--- src/rtl/rf_writeback_queue.sv ---
// Write-side driver for the integer register file: merges single-cycle ALU results with
// buffered memory results onto one registered write port and flags RAW hazards for decode.
module rf_writeback_queue #(
  parameter int XLEN  = 64,
  parameter int DEPTH = 4
) (
  input  logic                     clk,
  input  logic                     rst,
  input  logic                     alu_valid,
  input  logic [4:0]               alu_rd,
  input  logic [XLEN-1:0]          alu_data,
  output logic                     alu_hold,
  input  logic                     mem_valid,
  output logic                     mem_ready,
  input  logic [4:0]               mem_rd,
  input  logic [XLEN-1:0]          mem_data,
  output logic                     rf_we,
  output logic [4:0]               rf_rd,
  output logic [XLEN-1:0]          rf_wdata,
  input  logic [4:0]               dec_rs1,
  input  logic [4:0]               dec_rs2,
  output logic                     stall,
  output logic [$clog2(DEPTH):0]   fifo_count
);

  localparam int AW = $clog2(DEPTH);
  localparam int CW = AW + 1;
  localparam logic [CW-1:0] FULL_CNT = CW'(DEPTH);

  logic [4:0]      fifo_rd_q   [DEPTH];
  logic [4:0]      fifo_rd_d   [DEPTH];
  logic [XLEN-1:0] fifo_data_q [DEPTH];
  logic [XLEN-1:0] fifo_data_d [DEPTH];
  logic [AW-1:0]   wr_ptr_q, wr_ptr_d;
  logic [AW-1:0]   rd_ptr_q, rd_ptr_d;
  logic [CW-1:0]   count_q, count_d;
  logic            rf_we_q, rf_we_d;
  logic [4:0]      rf_rd_q, rf_rd_d;
  logic [XLEN-1:0] rf_wdata_q, rf_wdata_d;

  logic            full, push, push_store, alu_take, pop;
  logic            hit1, hit2, occ;
  logic [AW-1:0]   offs;

  assign full       = (count_q == FULL_CNT);
  assign mem_ready  = ~rst & ~full;
  assign alu_hold   = full;
  assign push       = mem_valid & mem_ready;
  assign push_store = push & (mem_rd != 5'd0);
  assign alu_take   = alu_valid & (alu_rd != 5'd0);
  // A live ALU write always wins the port, even when the FIFO is full.
  assign pop        = ~alu_take & (count_q != '0);

  always_comb begin
    fifo_rd_d   = fifo_rd_q;
    fifo_data_d = fifo_data_q;
    wr_ptr_d    = wr_ptr_q;
    rd_ptr_d    = rd_ptr_q;
    rf_we_d     = 1'b0;
    rf_rd_d     = rf_rd_q;
    rf_wdata_d  = rf_wdata_q;
    if (alu_take) begin
      rf_we_d    = 1'b1;
      rf_rd_d    = alu_rd;
      rf_wdata_d = alu_data;
    end else if (pop) begin
      rf_we_d    = 1'b1;
      rf_rd_d    = fifo_rd_q[rd_ptr_q];
      rf_wdata_d = fifo_data_q[rd_ptr_q];
      rd_ptr_d   = rd_ptr_q + AW'(1);
    end
    if (push_store) begin
      fifo_rd_d[wr_ptr_q]   = mem_rd;
      fifo_data_d[wr_ptr_q] = mem_data;
      wr_ptr_d              = wr_ptr_q + AW'(1);
    end
    count_d = count_q + CW'(push_store) - CW'(pop);
  end

  always_ff @(posedge clk) begin
    if (rst) begin
      wr_ptr_q   <= '0;
      rd_ptr_q   <= '0;
      count_q    <= '0;
      rf_we_q    <= 1'b0;
      rf_rd_q    <= '0;
      rf_wdata_q <= '0;
    end else begin
      wr_ptr_q   <= wr_ptr_d;
      rd_ptr_q   <= rd_ptr_d;
      count_q    <= count_d;
      rf_we_q    <= rf_we_d;
      rf_rd_q    <= rf_rd_d;
      rf_wdata_q <= rf_wdata_d;
    end
  end

  always_ff @(posedge clk) begin
    fifo_rd_q   <= fifo_rd_d;
    fifo_data_q <= fifo_data_d;
  end

  // An entry is live when its distance from the read pointer is below the count.
  always_comb begin
    hit1 = rf_we_q & (rf_rd_q == dec_rs1);
    hit2 = rf_we_q & (rf_rd_q == dec_rs2);
    offs = '0;
    occ  = 1'b0;
    for (int i = 0; i < DEPTH; i++) begin
      offs = AW'(i) - rd_ptr_q;
      occ  = ({1'b0, offs} < count_q);
      hit1 = hit1 | (occ & (fifo_rd_q[i] == dec_rs1));
      hit2 = hit2 | (occ & (fifo_rd_q[i] == dec_rs2));
    end
  end

  assign stall      = ((dec_rs1 != 5'd0) & hit1) | ((dec_rs2 != 5'd0) & hit2);
  assign rf_we      = rf_we_q;
  assign rf_rd      = rf_rd_q;
  assign rf_wdata   = rf_wdata_q;
  assign fifo_count = count_q;

endmodule

--- config.mk ---
export PLATFORM = asap7
export DESIGN_NAME = rf_writeback_queue
export DESIGN_NICKNAME = d
export VERILOG_FILES = /design/src/rtl/rf_writeback_queue.sv
export SDC_FILE = /design/constraint.sdc
export NUM_CORES = 1
export LEC_CHECK = 0
export ABC_AREA = 1
export BUFFER_PORTS_ARGS = -buffer_cell BUFx2_ASAP7_75t_R
export CAP_MARGIN = 0
export CELL_PAD_IN_SITES_DETAIL_PLACEMENT = 0
export CELL_PAD_IN_SITES_GLOBAL_PLACEMENT = 2
export CORE_UTILIZATION = 29
export CORNER = TC
export CTS_CLUSTER_DIAMETER = 40
export CTS_CLUSTER_SIZE = 8
export DETAILED_ROUTE_END_ITERATION = 7
export PLACE_DENSITY = 0.63
export SKIP_LAST_GASP = 1
export SYNTH_ARGS = -nofsm -noshare
export SYNTH_HDL_FRONTEND = slang
export SYNTH_SLANG_ARGS = --single-unit
--- constraint.sdc ---
# times in ps, capacitances in fF
create_clock -name clk -period 710 [get_ports clk]
set_clock_uncertainty 5 [all_clocks]
set_input_delay 106.5 -clock clk [delete_from_list [all_inputs] [get_ports clk]]
set_output_delay 106.5 -clock clk [all_outputs]
set_load 10 [all_outputs]
--- asap7_excerpts/config.mk ---
# Some lines of asap7/config.mk
# A value set with ?= is a default, which the design's own settings replace.
export DONT_USE_CELLS          = *x1p*_ASAP7* *xp*_ASAP7*
export DONT_USE_CELLS          += SDF* ICG*
export IO_PLACER_H             ?= M4
export IO_PLACER_V             ?= M5
export MIN_ROUTING_LAYER       ?= M2
export MIN_CLK_ROUTING_LAYER   ?= M4
export MAX_ROUTING_LAYER       ?= M7
--- asap7_excerpts/tech.lef ---
# Some lines of asap7/lef/asap7_tech_1x_201209.lef
LAYER M1
  TYPE ROUTING ;
  DIRECTION VERTICAL ;
  PITCH 0.036 ;
  WIDTH 0.018 ;
END M1
LAYER M2
  TYPE ROUTING ;
  DIRECTION HORIZONTAL ;
  WIDTH 0.018 ;
  PITCH 0.045 0.036 ;
END M2
LAYER M3
  TYPE ROUTING ;
  DIRECTION VERTICAL ;
  PITCH 0.036 ;
  WIDTH 0.018 ;
END M3
LAYER M4
  TYPE ROUTING ;
  DIRECTION HORIZONTAL ;
  PITCH 0.048 ;
  WIDTH 0.024 ;
END M4
LAYER M5
  TYPE ROUTING ;
  DIRECTION VERTICAL ;
  PITCH 0.048 ;
  WIDTH 0.024 ;
END M5
LAYER M6
  TYPE ROUTING ;
  DIRECTION HORIZONTAL ;
  PITCH 0.064 ;
  WIDTH 0.032 ;
END M6
LAYER M7
  TYPE ROUTING ;
  DIRECTION VERTICAL ;
  PITCH 0.064 ;
  WIDTH 0.032 ;
  TYPE ROUTING ;
  DIRECTION VERTICAL ;
END M7
# Some lines of asap7/lef/asap7sc7p5t_28_R_1x_220121a.lef
SITE asap7sc7p5t
  CLASS CORE ;
  SIZE 0.054 BY 0.270 ;
END asap7sc7p5t
--- asap7_excerpts/setRC.tcl ---
# Some lines of asap7/setRC.tcl
# Resistance in kohm and capacitance in fF, per um of wire. Final timing uses extracted values instead.
set_layer_rc -layer M2 -resistance 4.62311E-02 -capacitance 1.84542E-01
set_layer_rc -layer M3 -resistance 3.63251E-02 -capacitance 1.53955E-01
set_layer_rc -layer M4 -resistance 2.03083E-02 -capacitance 1.89434E-01
set_layer_rc -layer M5 -resistance 1.93005E-02 -capacitance 1.71593E-01
set_layer_rc -layer M6 -resistance 1.18619E-02 -capacitance 1.76146E-01
set_layer_rc -layer M7 -resistance 1.25311E-02 -capacitance 1.47030E-01
set_wire_rc -signal -resistance 3.23151E-02 -capacitance 1.73323E-01
set_wire_rc -clock -resistance 5.13971E-02 -capacitance 1.44549E-01
--- asap7_excerpts/cells.lib ---
/* Excerpt of the cell library that the flow read, with its values unchanged. Cells: for some kinds
   of gate, the type with the most instances after synthesis of the first run. Some cells of the
   worst setup path after synthesis of the first run are included. Delay tables are given for some
   arcs of that path, cut to the rows and columns near its slews and loads. Where several tables fit
   an arc's edges, the slowest sets its delay; tables that set no delay on this path are left out.
   Further tables are examples, with their first few index points only. Units and nominal
   conditions, the same in each file, are given once. Everything else is left out. */
/* asap7/lib/NLDM/asap7sc7p5t_AO_RVT_TT_nldm_211120.lib.gz */
library (asap7sc7p5t_AO_RVT_TT_nldm_211120) {
  delay_model : table_lookup;
  capacitive_load_unit (1,ff);
  leakage_power_unit : "1pW";
  time_unit : "1ps";
  voltage_unit : "1V";
  nom_temperature : 25;
  nom_voltage : 0.7;
  operating_conditions (PVT_0P7V_25C) {
    process : 1;
    temperature : 25;
    voltage : 0.7;
  }
  cell (AO21x1_ASAP7_75t_R) {
    area : 0.08748;
    leakage_power () {
      value : 121.333;
    }
    pin (Y) {
      direction : output;
      function : "(A1 * A2) + (B)";
      max_capacitance : 46.08;
    }
    pin (A1) {
      direction : input;
      capacitance : 0.556025;
    }
    pin (A2) {
      direction : input;
      capacitance : 0.57002;
    }
    pin (B) {
      direction : input;
      capacitance : 0.570737;
    }
  }
}
/* asap7/lib/NLDM/asap7sc7p5t_INVBUF_RVT_TT_nldm_220122.lib.gz */
library (asap7sc7p5t_INVBUF_RVT_TT_nldm_211120) {
  lu_table_template (delay_template_7x7_x1) {
    variable_1 : input_net_transition;
    variable_2 : total_output_net_capacitance;
  }
  cell (BUFx6f_ASAP7_75t_R) {
    area : 0.1458;
    pin (Y) {
      direction : output;
      function : "A";
      max_capacitance : 184.32;
      timing () {
        related_pin : "A";
        timing_sense : positive_unate;
        timing_type : combinational;
        cell_fall (delay_template_7x7_x1) {
          index_1 ("10, 20, 40");
          index_2 ("5.76, 11.52");
          values ( \
            "19.9362, 23.7036", \
            "23.4789, 27.2467", \
            "29.6023, 33.501" \
          );
        }
      }
    }
    pin (A) {
      direction : input;
      capacitance : 1.20287;
    }
  }
}
/* asap7/lib/NLDM/asap7sc7p5t_OA_RVT_TT_nldm_211120.lib.gz */
library (asap7sc7p5t_OA_RVT_TT_nldm_211120) {
  lu_table_template (delay_template_7x7_x1) {
    variable_1 : input_net_transition;
    variable_2 : total_output_net_capacitance;
  }
  cell (OAI21x1_ASAP7_75t_R) {
    area : 0.11664;
    pin (Y) {
      direction : output;
      function : "(!A1 * !A2) + (!B)";
      max_capacitance : 46.08;
      timing () {
        related_pin : "B";
        timing_sense : negative_unate;
        timing_type : combinational;
        when : "(!A1 * A2)";
        cell_fall (delay_template_7x7_x1) {
          index_1 ("40, 80, 160");
          index_2 ("0.72, 1.44");
          values ( \
            "15.9785, 19.4435", \
            "20.6534, 25.3402", \
            "26.772, 32.9743" \
          );
        }
      }
    }
    pin (A1) {
      direction : input;
      capacitance : 1.1124;
    }
    pin (A2) {
      direction : input;
      capacitance : 0.952497;
    }
    pin (B) {
      direction : input;
      capacitance : 1.25069;
    }
  }
}
/* asap7/lib/NLDM/asap7sc7p5t_SEQ_RVT_TT_nldm_220123.lib */
library (asap7sc7p5t_SEQ_RVT_TT_nldm_220123) {
  lu_table_template (delay_template_7x7) {
    variable_1 : input_net_transition;
    variable_2 : total_output_net_capacitance;
  }
  power_lut_template (passive_power_template_7x1) {
    variable_1 : input_transition_time;
  }
  cell (DFFHQNx1_ASAP7_75t_R) {
    area : 0.2916;
    leakage_power () {
      value : 229.737;
    }
    pin (QN) {
      direction : output;
      function : "IQN";
      max_capacitance : 46.08;
      timing () {
        related_pin : "CLK";
        timing_sense : non_unate;
        timing_type : rising_edge;
        cell_fall (delay_template_7x7) {
          index_1 ("5, 10, 20");
          index_2 ("1.44, 2.88, 5.76");
          values ( \
            "50.6291, 58.9449, 71.3712", \
            "52.3665, 60.6831, 73.1098", \
            "55.6394, 63.9543, 76.3841" \
          );
        }
      }
    }
    pin (CLK) {
      direction : input;
      capacitance : 0.474736;
      internal_power () {
        when : "(!D * !QN)";
        fall_power (passive_power_template_7x1) {
          index_1 ("5, 10");
          values ( \
            "0.573837, 0.570405" \
          );
        }
      }
    }
    pin (D) {
      direction : input;
      capacitance : 0.558822;
    }
    ff (IQN,IQNN) {
      clocked_on : "CLK";
      next_state : "!D";
    }
  }
}
/* asap7/lib/NLDM/asap7sc7p5t_SIMPLE_RVT_TT_nldm_211120.lib.gz */
library (asap7sc7p5t_SIMPLE_RVT_TT_nldm_211120) {
  lu_table_template (delay_template_7x7_x1) {
    variable_1 : input_net_transition;
    variable_2 : total_output_net_capacitance;
  }
  cell (NAND2x1_ASAP7_75t_R) {
    area : 0.08748;
    leakage_power () {
      value : 91.2355;
    }
    pin (Y) {
      direction : output;
      function : "(!A) + (!B)";
      max_capacitance : 46.08;
    }
    pin (A) {
      direction : input;
      capacitance : 0.990183;
    }
    pin (B) {
      direction : input;
      capacitance : 0.990331;
    }
  }
  cell (NAND3x1_ASAP7_75t_R) {
    area : 0.16038;
    pin (Y) {
      direction : output;
      function : "(!A) + (!B) + (!C)";
      max_capacitance : 46.08;
      timing () {
        related_pin : "B";
        timing_sense : negative_unate;
        timing_type : combinational;
        cell_fall (delay_template_7x7_x1) {
          index_1 ("20, 40, 80");
          index_2 ("0.72, 1.44");
          values ( \
            "11.6902, 14.0938", \
            "14.3025, 17.3081", \
            "17.3113, 21.3925" \
          );
        }
      }
    }
    pin (A) {
      direction : input;
      capacitance : 1.29358;
    }
    pin (B) {
      direction : input;
      capacitance : 1.26033;
    }
    pin (C) {
      direction : input;
      capacitance : 1.208;
    }
  }
}
Use of the excerpt's cells after synthesis of the first run.
Instances and area: DFFHQNx1 (count 353, area 102.935 um2); NAND2x1 (count 265, area 23.182 um2); AO21x1 (count 255, area 22.307 um2); OAI21x1 (count 148, area 17.263 um2); NAND3x1 (count 8, area 1.283 um2); BUFx6f (count 6, area 0.875 um2); other types (24) (count 825, area 86.182 um2); all cells (count 1860, area 254.027 um2).

Cell delays on the worst setup path before layout of the first run. Ideal clock, no wire load.

Path type: register -> output. Launch clock arrival: 0.0 ps.

Arc by arc: DFFHQNx1 (timing arc CLK to QN, edge in and out rise to fall, slew at the input 0.0 ps, fanout 2, output load 3.03 fF, cell delay 57.9 ps, output arrival 57.9 ps); BUFx6f (timing arc A to Y, edge in and out fall to fall, slew at the input 35.9 ps, fanout 7, output load 7.41 fF, cell delay 29.5 ps, output arrival 87.3 ps); INVx1 (timing arc A to Y, edge in and out fall to rise, slew at the input 13.9 ps, fanout 3, output load 12.21 fF, cell delay 55.6 ps, output arrival 142.9 ps); OAI21x1 (timing arc B to Y, edge in and out rise to fall, slew at the input 108.5 ps, fanout 1, output load 0.95 fF, cell delay 24.5 ps, output arrival 167.4 ps); NAND2x1 (timing arc A to Y, edge in and out fall to rise, slew at the input 28.5 ps, fanout 2, output load 2.52 fF, cell delay 26.2 ps, output arrival 193.7 ps); NAND3x1 (timing arc B to Y, edge in and out rise to fall, slew at the input 32.1 ps, fanout 1, output load 0.99 fF, cell delay 14.3 ps, output arrival 208.0 ps); NAND2x1 (timing arc B to Y, edge in and out fall to rise, slew at the input 15.0 ps, fanout 1, output load 1.11 fF, cell delay 13.5 ps, output arrival 221.5 ps); OAI21x1 (timing arc A1 to Y, edge in and out rise to fall, slew at the input 17.7 ps, fanout 1, output load 0.95 fF, cell delay 10.9 ps, output arrival 232.3 ps); NAND2x1 (timing arc A to Y, edge in and out fall to rise, slew at the input 13.5 ps, fanout 1, output load 10.00 fF, cell delay 50.5 ps, output arrival 282.8 ps).

Arrival time: 282.8 ps. Required time: 598.5 ps. Setup slack: 315.7 ps.

==> results of run 1 <==
-- worst paths after layout --
kind                                                    to
worst max-delay path                                 stall
worst min-delay path             rf_wdata[56]$_SDFFE_PP0P_
worst max register to register   fifo_data_q[33]$_DFFE_PP_
worst min register to register  fifo_data_q[146]$_DFFE_PP_
-- metal layers --
metal / up-vias / wire [um] / track usage
M7: - / 0 / 0
M6: 0 / 0 / 0
M5: 0 / 257 / 0.0207
M4: 206 / 362 / 0.0188
M3: 620 / 2830 / 0.143
M2: 9275 / 2730 / 0.178
M1: 6472 / - / -
-- layout make-up --
type / instances / area (um2) / share of cell area
Multi-Input combinational cell: 1267 / 133 / 0.465
Sequential cell: 353 / 103 / 0.361
Timing Repair Buffer: 254 / 20.7 / 0.0726
Clock buffer: 70 / 16.8 / 0.0587
Tap cell: 273 / 7.96 / 0.0279
Inverter: 85 / 3.89 / 0.0136
Clock inverter: 2 / 0.481 / 0.00169
-- kinds of logic (layout without fill, tap and decap cells) --
kind of cell    count (synthesis)  count (layout)
compound gates                710             710
simple gates                  503             503
buf+inv                       240             411
fa+ha+maj                       1               1
xor+xnor                       53              53
flops                         353             353
-- cell usage in the layout (no fill, tap or decap), types with 3 or more instances in the layout --
cell,netlist,final
AND2x2,10,10
AND3x1,3,3
AO21x1,255,255
AO32x1,14,14
AOI21x1,237,237
AOI22x1,52,52
BUFx10,0,4
BUFx16f,0,45
BUFx2,102,246
BUFx3,28,11
BUFx6f,6,11
BUFx8,0,5
DFFHQNx1,353,351
INVx1,80,78
INVx2,4,3
INVx3,1,3
NAND2x1,265,265
NAND2x2,34,34
NAND3x1,8,8
NOR2x1,171,171
NOR2x2,3,3
NOR3x1,4,4
OA21x2,3,3
OAI21x1,148,148
XNOR2x2,28,28
XOR2x2,25,25
-- state kept, by name (all words and copies together), names as in the netlist --
register / count
rd_ptr_q: 2
fifo_count: 3
fifo_rd_q: 20
rf_we: 1
wr_ptr_q: 2
rf_wdata: 64
fifo_data_q: 256
rf_rd: 5
-- power breakdown --
group	internal (uW)	switching, uW
registers	979	181
logic	434	601
clock network	484	267
-- worst register-to-register path: stages, from the launching register on --
cell	delay, ps
DFFHQNx1	93
NAND2x2	29
OAI21x1	20
INVx2	14
NAND2x2	20
INVx3	14
NAND2x2	22
NOR2x2	78
BUFx10	75
NAND2x1	86
OAI21x1	16
-- metrics by stage --
step                cells  total power, uW   util  setup slack, ps  cell area [um2]
global route         2304             3050  0.328              138              286
detailed placement   2230             2210  0.308              177              267
CTS                  2302             2960  0.327              153              285
finish               2304             2950  0.328              164              286
global placement     2230             2210  0.308              181              267
floorplan            1860             2040      -              316              254
==> results_dict.tcl, run 1 <==
set metrics [dict create \
    status "complete, no violations" \
    hp-class "input port to register" \
    synth_compound_area_frac 0.303 \
    min_period_ps 546 \
    setup_viol 0 \
    synth_xor_area_frac 0.0335 \
    fp.coreArea_um2 869 \
    root_buffer "BUFx8" \
    synth_top_area_share 0.405 \
    boundaryPins 228 \
    fmax_mhz 1830 \
    final_nets 2164 \
    drt_wl_total_um 6180 \
    leakagePower_uw 0.244 \
    holdWs_ps 25.9 \
    dieArea_um2 998 \
    hold_viol_final 0 \
    num_rows 109 \
    cts_tree "built" \
    endpoint_kind "output pin" \
    syn2layout_area_growth_pct 12.4 \
    wl_per_cell_um 2.68 \
    async_flop_share 0 \
    ant_nets 0 \
    crit_chain "NAND2x1 > OAI21x1 > OAI21x1 > NAND3x1 > NAND2x1 > OAI21x1 > NAND2x1 > BUFx2" \
    ys_seq_elements 353 \
    critPathSlowestCell "DFFHQNx2" \
    grt_max_degree 140 \
    path_class "register to output pin" \
    drc 0 \
    synthTopCellsByArea "DFFHQNx1, AOI21x1, NAND2x1" \
    cp_top_family "flip-flops" \
    vias_per_cell 7.19 \
    syn_nets 2013 \
    gp_congestion 0.534 \
    drt_iter0_markers 146 \
    synth_area_per_cell_um2 0.137 \
    cts_sinks 353 \
    worstSkewPairLatency_ps 98 \
    cts_setup_buffers 0 \
    startpoint "rd_ptr_q[1]$_SDFFE_PP0P_" \
    synth-seq-area-share 0.405 \
    place_hpwl_um 4070 \
    synth_comb_area_leader "compound AO/OA/AOI/OAI gates" \
    finalSetupTns_ps 0 \
    critical_path.max_fanout 35 \
    fin_crit_sh 0.769 \
    nFillCells 4112 \
    grt_pass1_vias 15900 \
    maxCapViolations 0 \
    vias 16600 \
    diodes 0 \
    cts_buffer_depth 3 \
    yosysTopAreaCell "DFFHQNx1" \
    synth-adder-area-share 0.000804 \
    h-tree-depth 2 \
    cts_inserted_buffers 50 \
    initial_utilization 0.292 \
    rsz0062_at_grt "no" \
    die_x_um 31.6 \
    io_buffers 227 \
    postSynthCellCount 1860 \
    grt_usage 0.0739 \
    synth.most_common_cell "DFFHQNx1" \
    worst_slew_pin_slew_ps 234 \
    synth_ff_type "DFFHQNx1" \
    p_per_area_mw_per_mm2 10300 \
    relSlewSlack 0.268 \
    drive_gt1_frac 0.216 \
    worst_ep_arrival_time_ps 435 \
    slew_viol_final 0 \
    holdPathStages 3 \
    critPathLaunchType "register" \
    r2r_cells 10 \
    hold_path.startpoint "alu_data[56]" \
    peakVddDrop_mv 2.45 \
    ctsResizeCount 0 \
    postCtsHoldBufs 0 \
    grt_pass1_wl_um 9230 \
    grt_overflow_total 0 \
    cp_num_cells 8 \
    synth_cell_type_count 30 \
    cp.required_ps 599 \
    clk_pin_slew_worst_paths_ps 11 \
    synth_warnings 1 \
    r2r_slack_ps 220 \
    die_h_um 31.6 \
    dr.pass1.iters 4 \
    synth_simple_gate_area_frac 0.185 \
    ys_top_cells_by_count "DFFHQNx1, NAND2x1, AO21x1, AOI21x1, NOR2x1" \
    path_buf_inv 1 \
    r2r-start "fifo_count[1]$_SDFF_PP0_" \
    syn-cell-area_um2 254 \
    slowest_delay_ps 129 \
]
No activity file was read; power rests on OpenSTA's default activity.
==> run 2, diff against run 1 <==
clock period = 560 ps   (was 710 ps; I/O delays follow)
==> results_dict.tcl, run 2 (synthesis results as in run 1) <==
set metrics [dict create \
    m3_length_um 2830 \
    grt_usage 0.0740 \
    drc 0 \
    h-tree-depth 2 \
    wl_m2_um 2630 \
    cts_tree "built" \
    worst_slew_pin_slew_ps 211 \
    p_int_uw 2410 \
    ctsResizeCount 0 \
    maxCapViolations 0 \
    worst_ep_arrival_time_ps 404 \
    crit_chain "BUFx6f > NAND2x1 > OAI21x1 > OAI21x1 > NAND3x1 > NAND2x1 > OAI21x1 > NAND2x1 > BUFx2" \
    critPathLaunchType "register" \
    boundaryPins 228 \
    final_cell_mix "DFFHQNx1, BUFx2, NAND2x1" \
    leakagePower_uw 0.247 \
    slew_viol_final 0 \
    status "complete, no violations" \
    multiInputGateArea_um2 133 \
    switching_share 0.355 \
    syn2layout_area_growth_pct 14.0 \
    dr.pass1.iters 4 \
    rsz0062_at_grt "no" \
    cts_buffer_depth 3 \
    endpoint_kind "output pin" \
    grt_pass1_wl_um 9210 \
    drt_iter0_markers 198 \
    initial_utilization 0.292 \
    cts_inserted_buffers 50 \
    hp-class "input port to register" \
    io_buffers 227 \
    largest_register_ffs 256 \
    drive_gt1_frac 0.236 \
    min_period_ps 493 \
    fmax_mhz 2030 \
    gp_congestion 0.536 \
    place_hpwl_um 3910 \
    p_seq_frac 0.389 \
    hold_viol_final 0 \
    clk_pin_slew_worst_paths_ps 11 \
    cts_sinks 353 \
    m4WireLength_um 394 \
    nFillCells 4087 \
    p_per_area_mw_per_mm2 12900 \
    grt_pass1_vias 16300 \
    finalSetupTns_ps 0 \
    worstSkewPairLatency_ps 101 \
    die_h_um 31.6 \
    die_x_um 31.6 \
    final_common_cell "DFFHQNx1" \
    ant_nets 0 \
    wl_per_cell_um 2.61 \
    pwr-share-comb 0.352 \
    dieArea_um2 998 \
    num_rows 109 \
    fp.coreArea_um2 869 \
    seqCellArea_um2 103 \
    slowest_delay_ps 65 \
    setup_viol 0 \
    vias_per_cell 7.11 \
    critPathSlowestCell "DFFHQNx2" \
    power_frac_clock 0.259 \
    path_class "register to output pin" \
    relSlewSlack 0.341 \
    diodes 0 \
    cp.required_ps 471 \
    grt_overflow_total 0 \
    fin_crit_sh 0.880 \
    peakVddDrop_mv 4.05 \
    vias 16800 \
    p_sw_uw 1330 \
    root_buffer "BUFx8" \
    grt_max_degree 140 \
    critical_path.max_fanout 63 \
    top_register "fifo_data_q" \
    final_nets 2216 \
    holdWs_ps 4.52 \
    drt_wl_total_um 6150 \
]
## run 2: changes by cell type in the layout (fill, tap and decap cells not counted)
cell and change:
BUFx10 +2, CKINVDCx11 +1, BUFx3 -3, BUFx2 +56, BUFx16f +1, BUFx24 -1
BUFx6f -3
## run 2: stage by stage
step                std cells  total power, uW  utilization  cell area [um2]  worst slack [ps]
floorplan                1860             2580            -              254               188
global placement         2227             2790        0.308              268               133
detailed placement       2227             2800        0.308              268               132
CTS                      2355             3780        0.333              289              60.7
global route             2357             3880        0.333              290              46.6
finish                   2357             3740        0.333              290              67.1
## run 2: cell type report
cell class | count | share of cell area
multi-input cells | 1267 | 0.458
clock inverters | 3 | 0.00297
repair buffers | 306 | 0.0834
well taps | 273 | 0.0275
clock buffers | 70 | 0.0588
flip-flops and latches | 353 | 0.356
inverters | 85 | 0.0134
## run 2: power by group through the flow
| stage | clock [uW] | combinational, uW | sequential [uW] |
|---|---|---|---|
| 2_1_floorplan | 0 | 1140 | 1440 |
| 3_3_place_gp | 0 | 1320 | 1470 |
| 3_5_place_dp | 0 | 1330 | 1480 |
| 4_1_cts | 989 | 1330 | 1460 |
| 5_1_grt | 1020 | 1390 | 1470 |
| 6_report | 970 | 1320 | 1450 |
## run 2: path summary, 6_finish.rpt
kind	from	end	slack, ps	cells past startpoint
worst min register to register	fifo_data_q[55]$_DFFE_PP_	fifo_data_q[55]$_DFFE_PP_	46	1
worst max register to register	fifo_count[1]$_SDFF_PP0_	fifo_data_q[169]$_DFFE_PP_	146	10
worst max-delay path	rd_ptr_q[1]$_SDFFE_PP0P_	stall	67	9
worst min-delay path	alu_rd[1]	rf_rd[1]$_SDFFE_PP0P_	5	3
## run 2: routing by layer
metal,vias to the layer above,global-route usage,part of all wire
M5,2,0.0240,0.049
M4,201,0.0197,0.064
M7,-,0,0
M3,617,0.145,0.46
M6,0,0,0
M1,6577,-,-
M2,9359,0.172,0.43
## run 2: timing repair
item	in CTS	in global routing
hold buffers	55	2
setup buffers	0	0
endpoints found under the hold margin	55	2
## run 2: critical path, delay by kind of cell, from the launching register on
family	cells	cell delay, ps
compound gates	3	53
buf+inv	2	91
flops	1	65
simple gates	4	87
==> run 3, diff against run 2 <==
==> constraint.sdc (replaced) <==
# times in ps, capacitances in fF
create_clock -name clk -period 560 [get_ports clk]
set_clock_uncertainty 5 [all_clocks]
set_input_delay 56 -clock clk [delete_from_list [all_inputs] [get_ports clk]]
set_output_delay 56 -clock clk [all_outputs]
set_load 10 [all_outputs]
==> results_dict.tcl, run 3 (synthesis results as in run 1) <==
set metrics [dict create \
    grt_overflow_total 0 \
    gp_congestion 0.533 \
    worst_slew_pin_slew_ps 284 \
    r2r-start "fifo_count[1]$_SDFF_PP0_" \
    worstSkewPairLatency_ps 97 \
    final_common_cell "BUFx2" \
    ctsResizeCount 0 \
    multiInputGateArea_um2 133 \
    gr-usage-m4 0.0161 \
    p_sw_uw 1330 \
    die_h_um 31.6 \
    relSlewSlack 0.112 \
    cp.required_ps 634 \
    power_frac_clock 0.251 \
    dr.pass1.iters 3 \
    grt_max_degree 140 \
    setup_viol 0 \
    p_int_uw 2420 \
    io_buffers 227 \
    status "complete, no violations" \
    p_seq_frac 0.388 \
    stdcell_count 2597 \
    top_register "fifo_data_q" \
    worst_ep_arrival_time_ps 549 \
    fmax_mhz 2110 \
    p_per_area_mw_per_mm2 12200 \
    vias_per_cell 6.83 \
    path_class "register to register" \
    place_hpwl_um 3960 \
    seqCellArea_um2 103 \
    syn2layout_area_growth_pct 20.7 \
    drc 0 \
    die_x_um 31.6 \
    drt_iter0_markers 125 \
    rsz0062_at_grt "no" \
    use_m2 0.182 \
    leakagePower_uw 0.264 \
    final_nets 2465 \
    fp.coreArea_um2 869 \
    switching_share 0.354 \
    startpoint "fifo_count[1]$_SDFF_PP0_" \
    p_total_uw 3750 \
    postLayoutCellArea_um2 307 \
    cts_tree "built" \
    cts_setup_buffers 0 \
    cts_sinks 353 \
    drive_gt1_frac 0.315 \
    grt_use_m3 0.151 \
    h-tree-depth 2 \
    place_area_um2 268 \
    hold_path.startpoint "alu_data[48]" \
    nFillCells 4215 \
    cts_buffer_depth 3 \
    critPathLaunchType "register" \
    ant_nets 0 \
    hold_viol_final 0 \
    wl_per_cell_um 2.42 \
    hp-class "input port to register" \
    num_rows 109 \
    boundaryPins 228 \
    grt_pass1_vias 17300 \
    largest_register_ffs 256 \
    diodes 0 \
    pwr-share-comb 0.361 \
    grt.busiest_layer "M2" \
    initial_utilization 0.292 \
    critical_path.max_fanout 64 \
    dieArea_um2 998 \
    clk_pin_slew_worst_paths_ps 11 \
    slew_viol_final 0 \
    grt_pass1_wl_um 9550 \
    vias 17700 \
    holdWs_ps 3.88 \
    final_cell_mix "BUFx2, DFFHQNx1, NAND2x1" \
    grt_usage 0.0757 \
    drt_wl_total_um 6280 \
    cts_inserted_buffers 50 \
    dp.cells 2230 \
    maxCapViolations 0 \
    min_period_ps 475 \
    root_buffer "BUFx8" \
    peakVddDrop_mv 3.44 \
    finalSetupTns_ps 0 \
    fin_crit_sh 0.848 \
    endpoint_kind "register" \
]
[run 3: critical path, cell delays in order (launching register included)]
cell and delay, ps:
DFFHQNx1 93, NAND2x2 29, OAI21x1 20, INVx2 14, NAND2x2 20, INVx3 14, NAND2x2 21, NOR2x2 41
BUFx6f 41, NAND2x1 53, OAI21x1 18
[run 3: cell type report]
type | instances | area share
Tap cell | 273 | 0.0260
Multi-Input combinational cell | 1267 | 0.433
Inverter | 85 | 0.0127
Clock buffer | 62 | 0.0536
Timing Repair Buffer | 555 | 0.138
Sequential cell | 353 | 0.336
Clock inverter | 2 | 0.000808
[run 3: path summary, 6_finish.rpt]
check	endpoint	slack, ps	depth (start not counted)
max	fifo_data_q[178]$_DFFE_PP_	85	10
min	rf_wdata[48]$_SDFFE_PP0P_	4	4
min reg2reg	fifo_data_q[49]$_DFFE_PP_	46	1
max reg2reg	fifo_data_q[178]$_DFFE_PP_	85	10
[run 3: repair_timing]
item	4_1_cts	5_1_grt
hold buffers	302	0
hold endpoints to repair	344	0
setup endpoints to repair	0	0
[run 3: power groups by stage]
stage          clock [uW]  combinational (uW)  sequential, uW
6_report              941                1350            1460
3_5_place_dp            0                1330            1480
4_1_cts               958                1370            1460
3_3_place_gp            0                1320            1470
2_1_floorplan           0                1140            1440
5_1_grt               988                1430            1480
[run 3: per-layer routing]
layer  wire (um)  up-vias
M1             -     7066
M2          2750     9772
M3          2960      693
M4           353      198
M5           211        0
M6             0        0
M7             0        -
[run 3: stage by stage]
step | util | setup slack (ps)
after floorplan | - | 216
after global routing | 0.353 | 73.6
after detailed placement | 0.308 | 115
final | 0.353 | 85.0
after CTS | 0.352 | 99.2
after global placement | 0.308 | 118
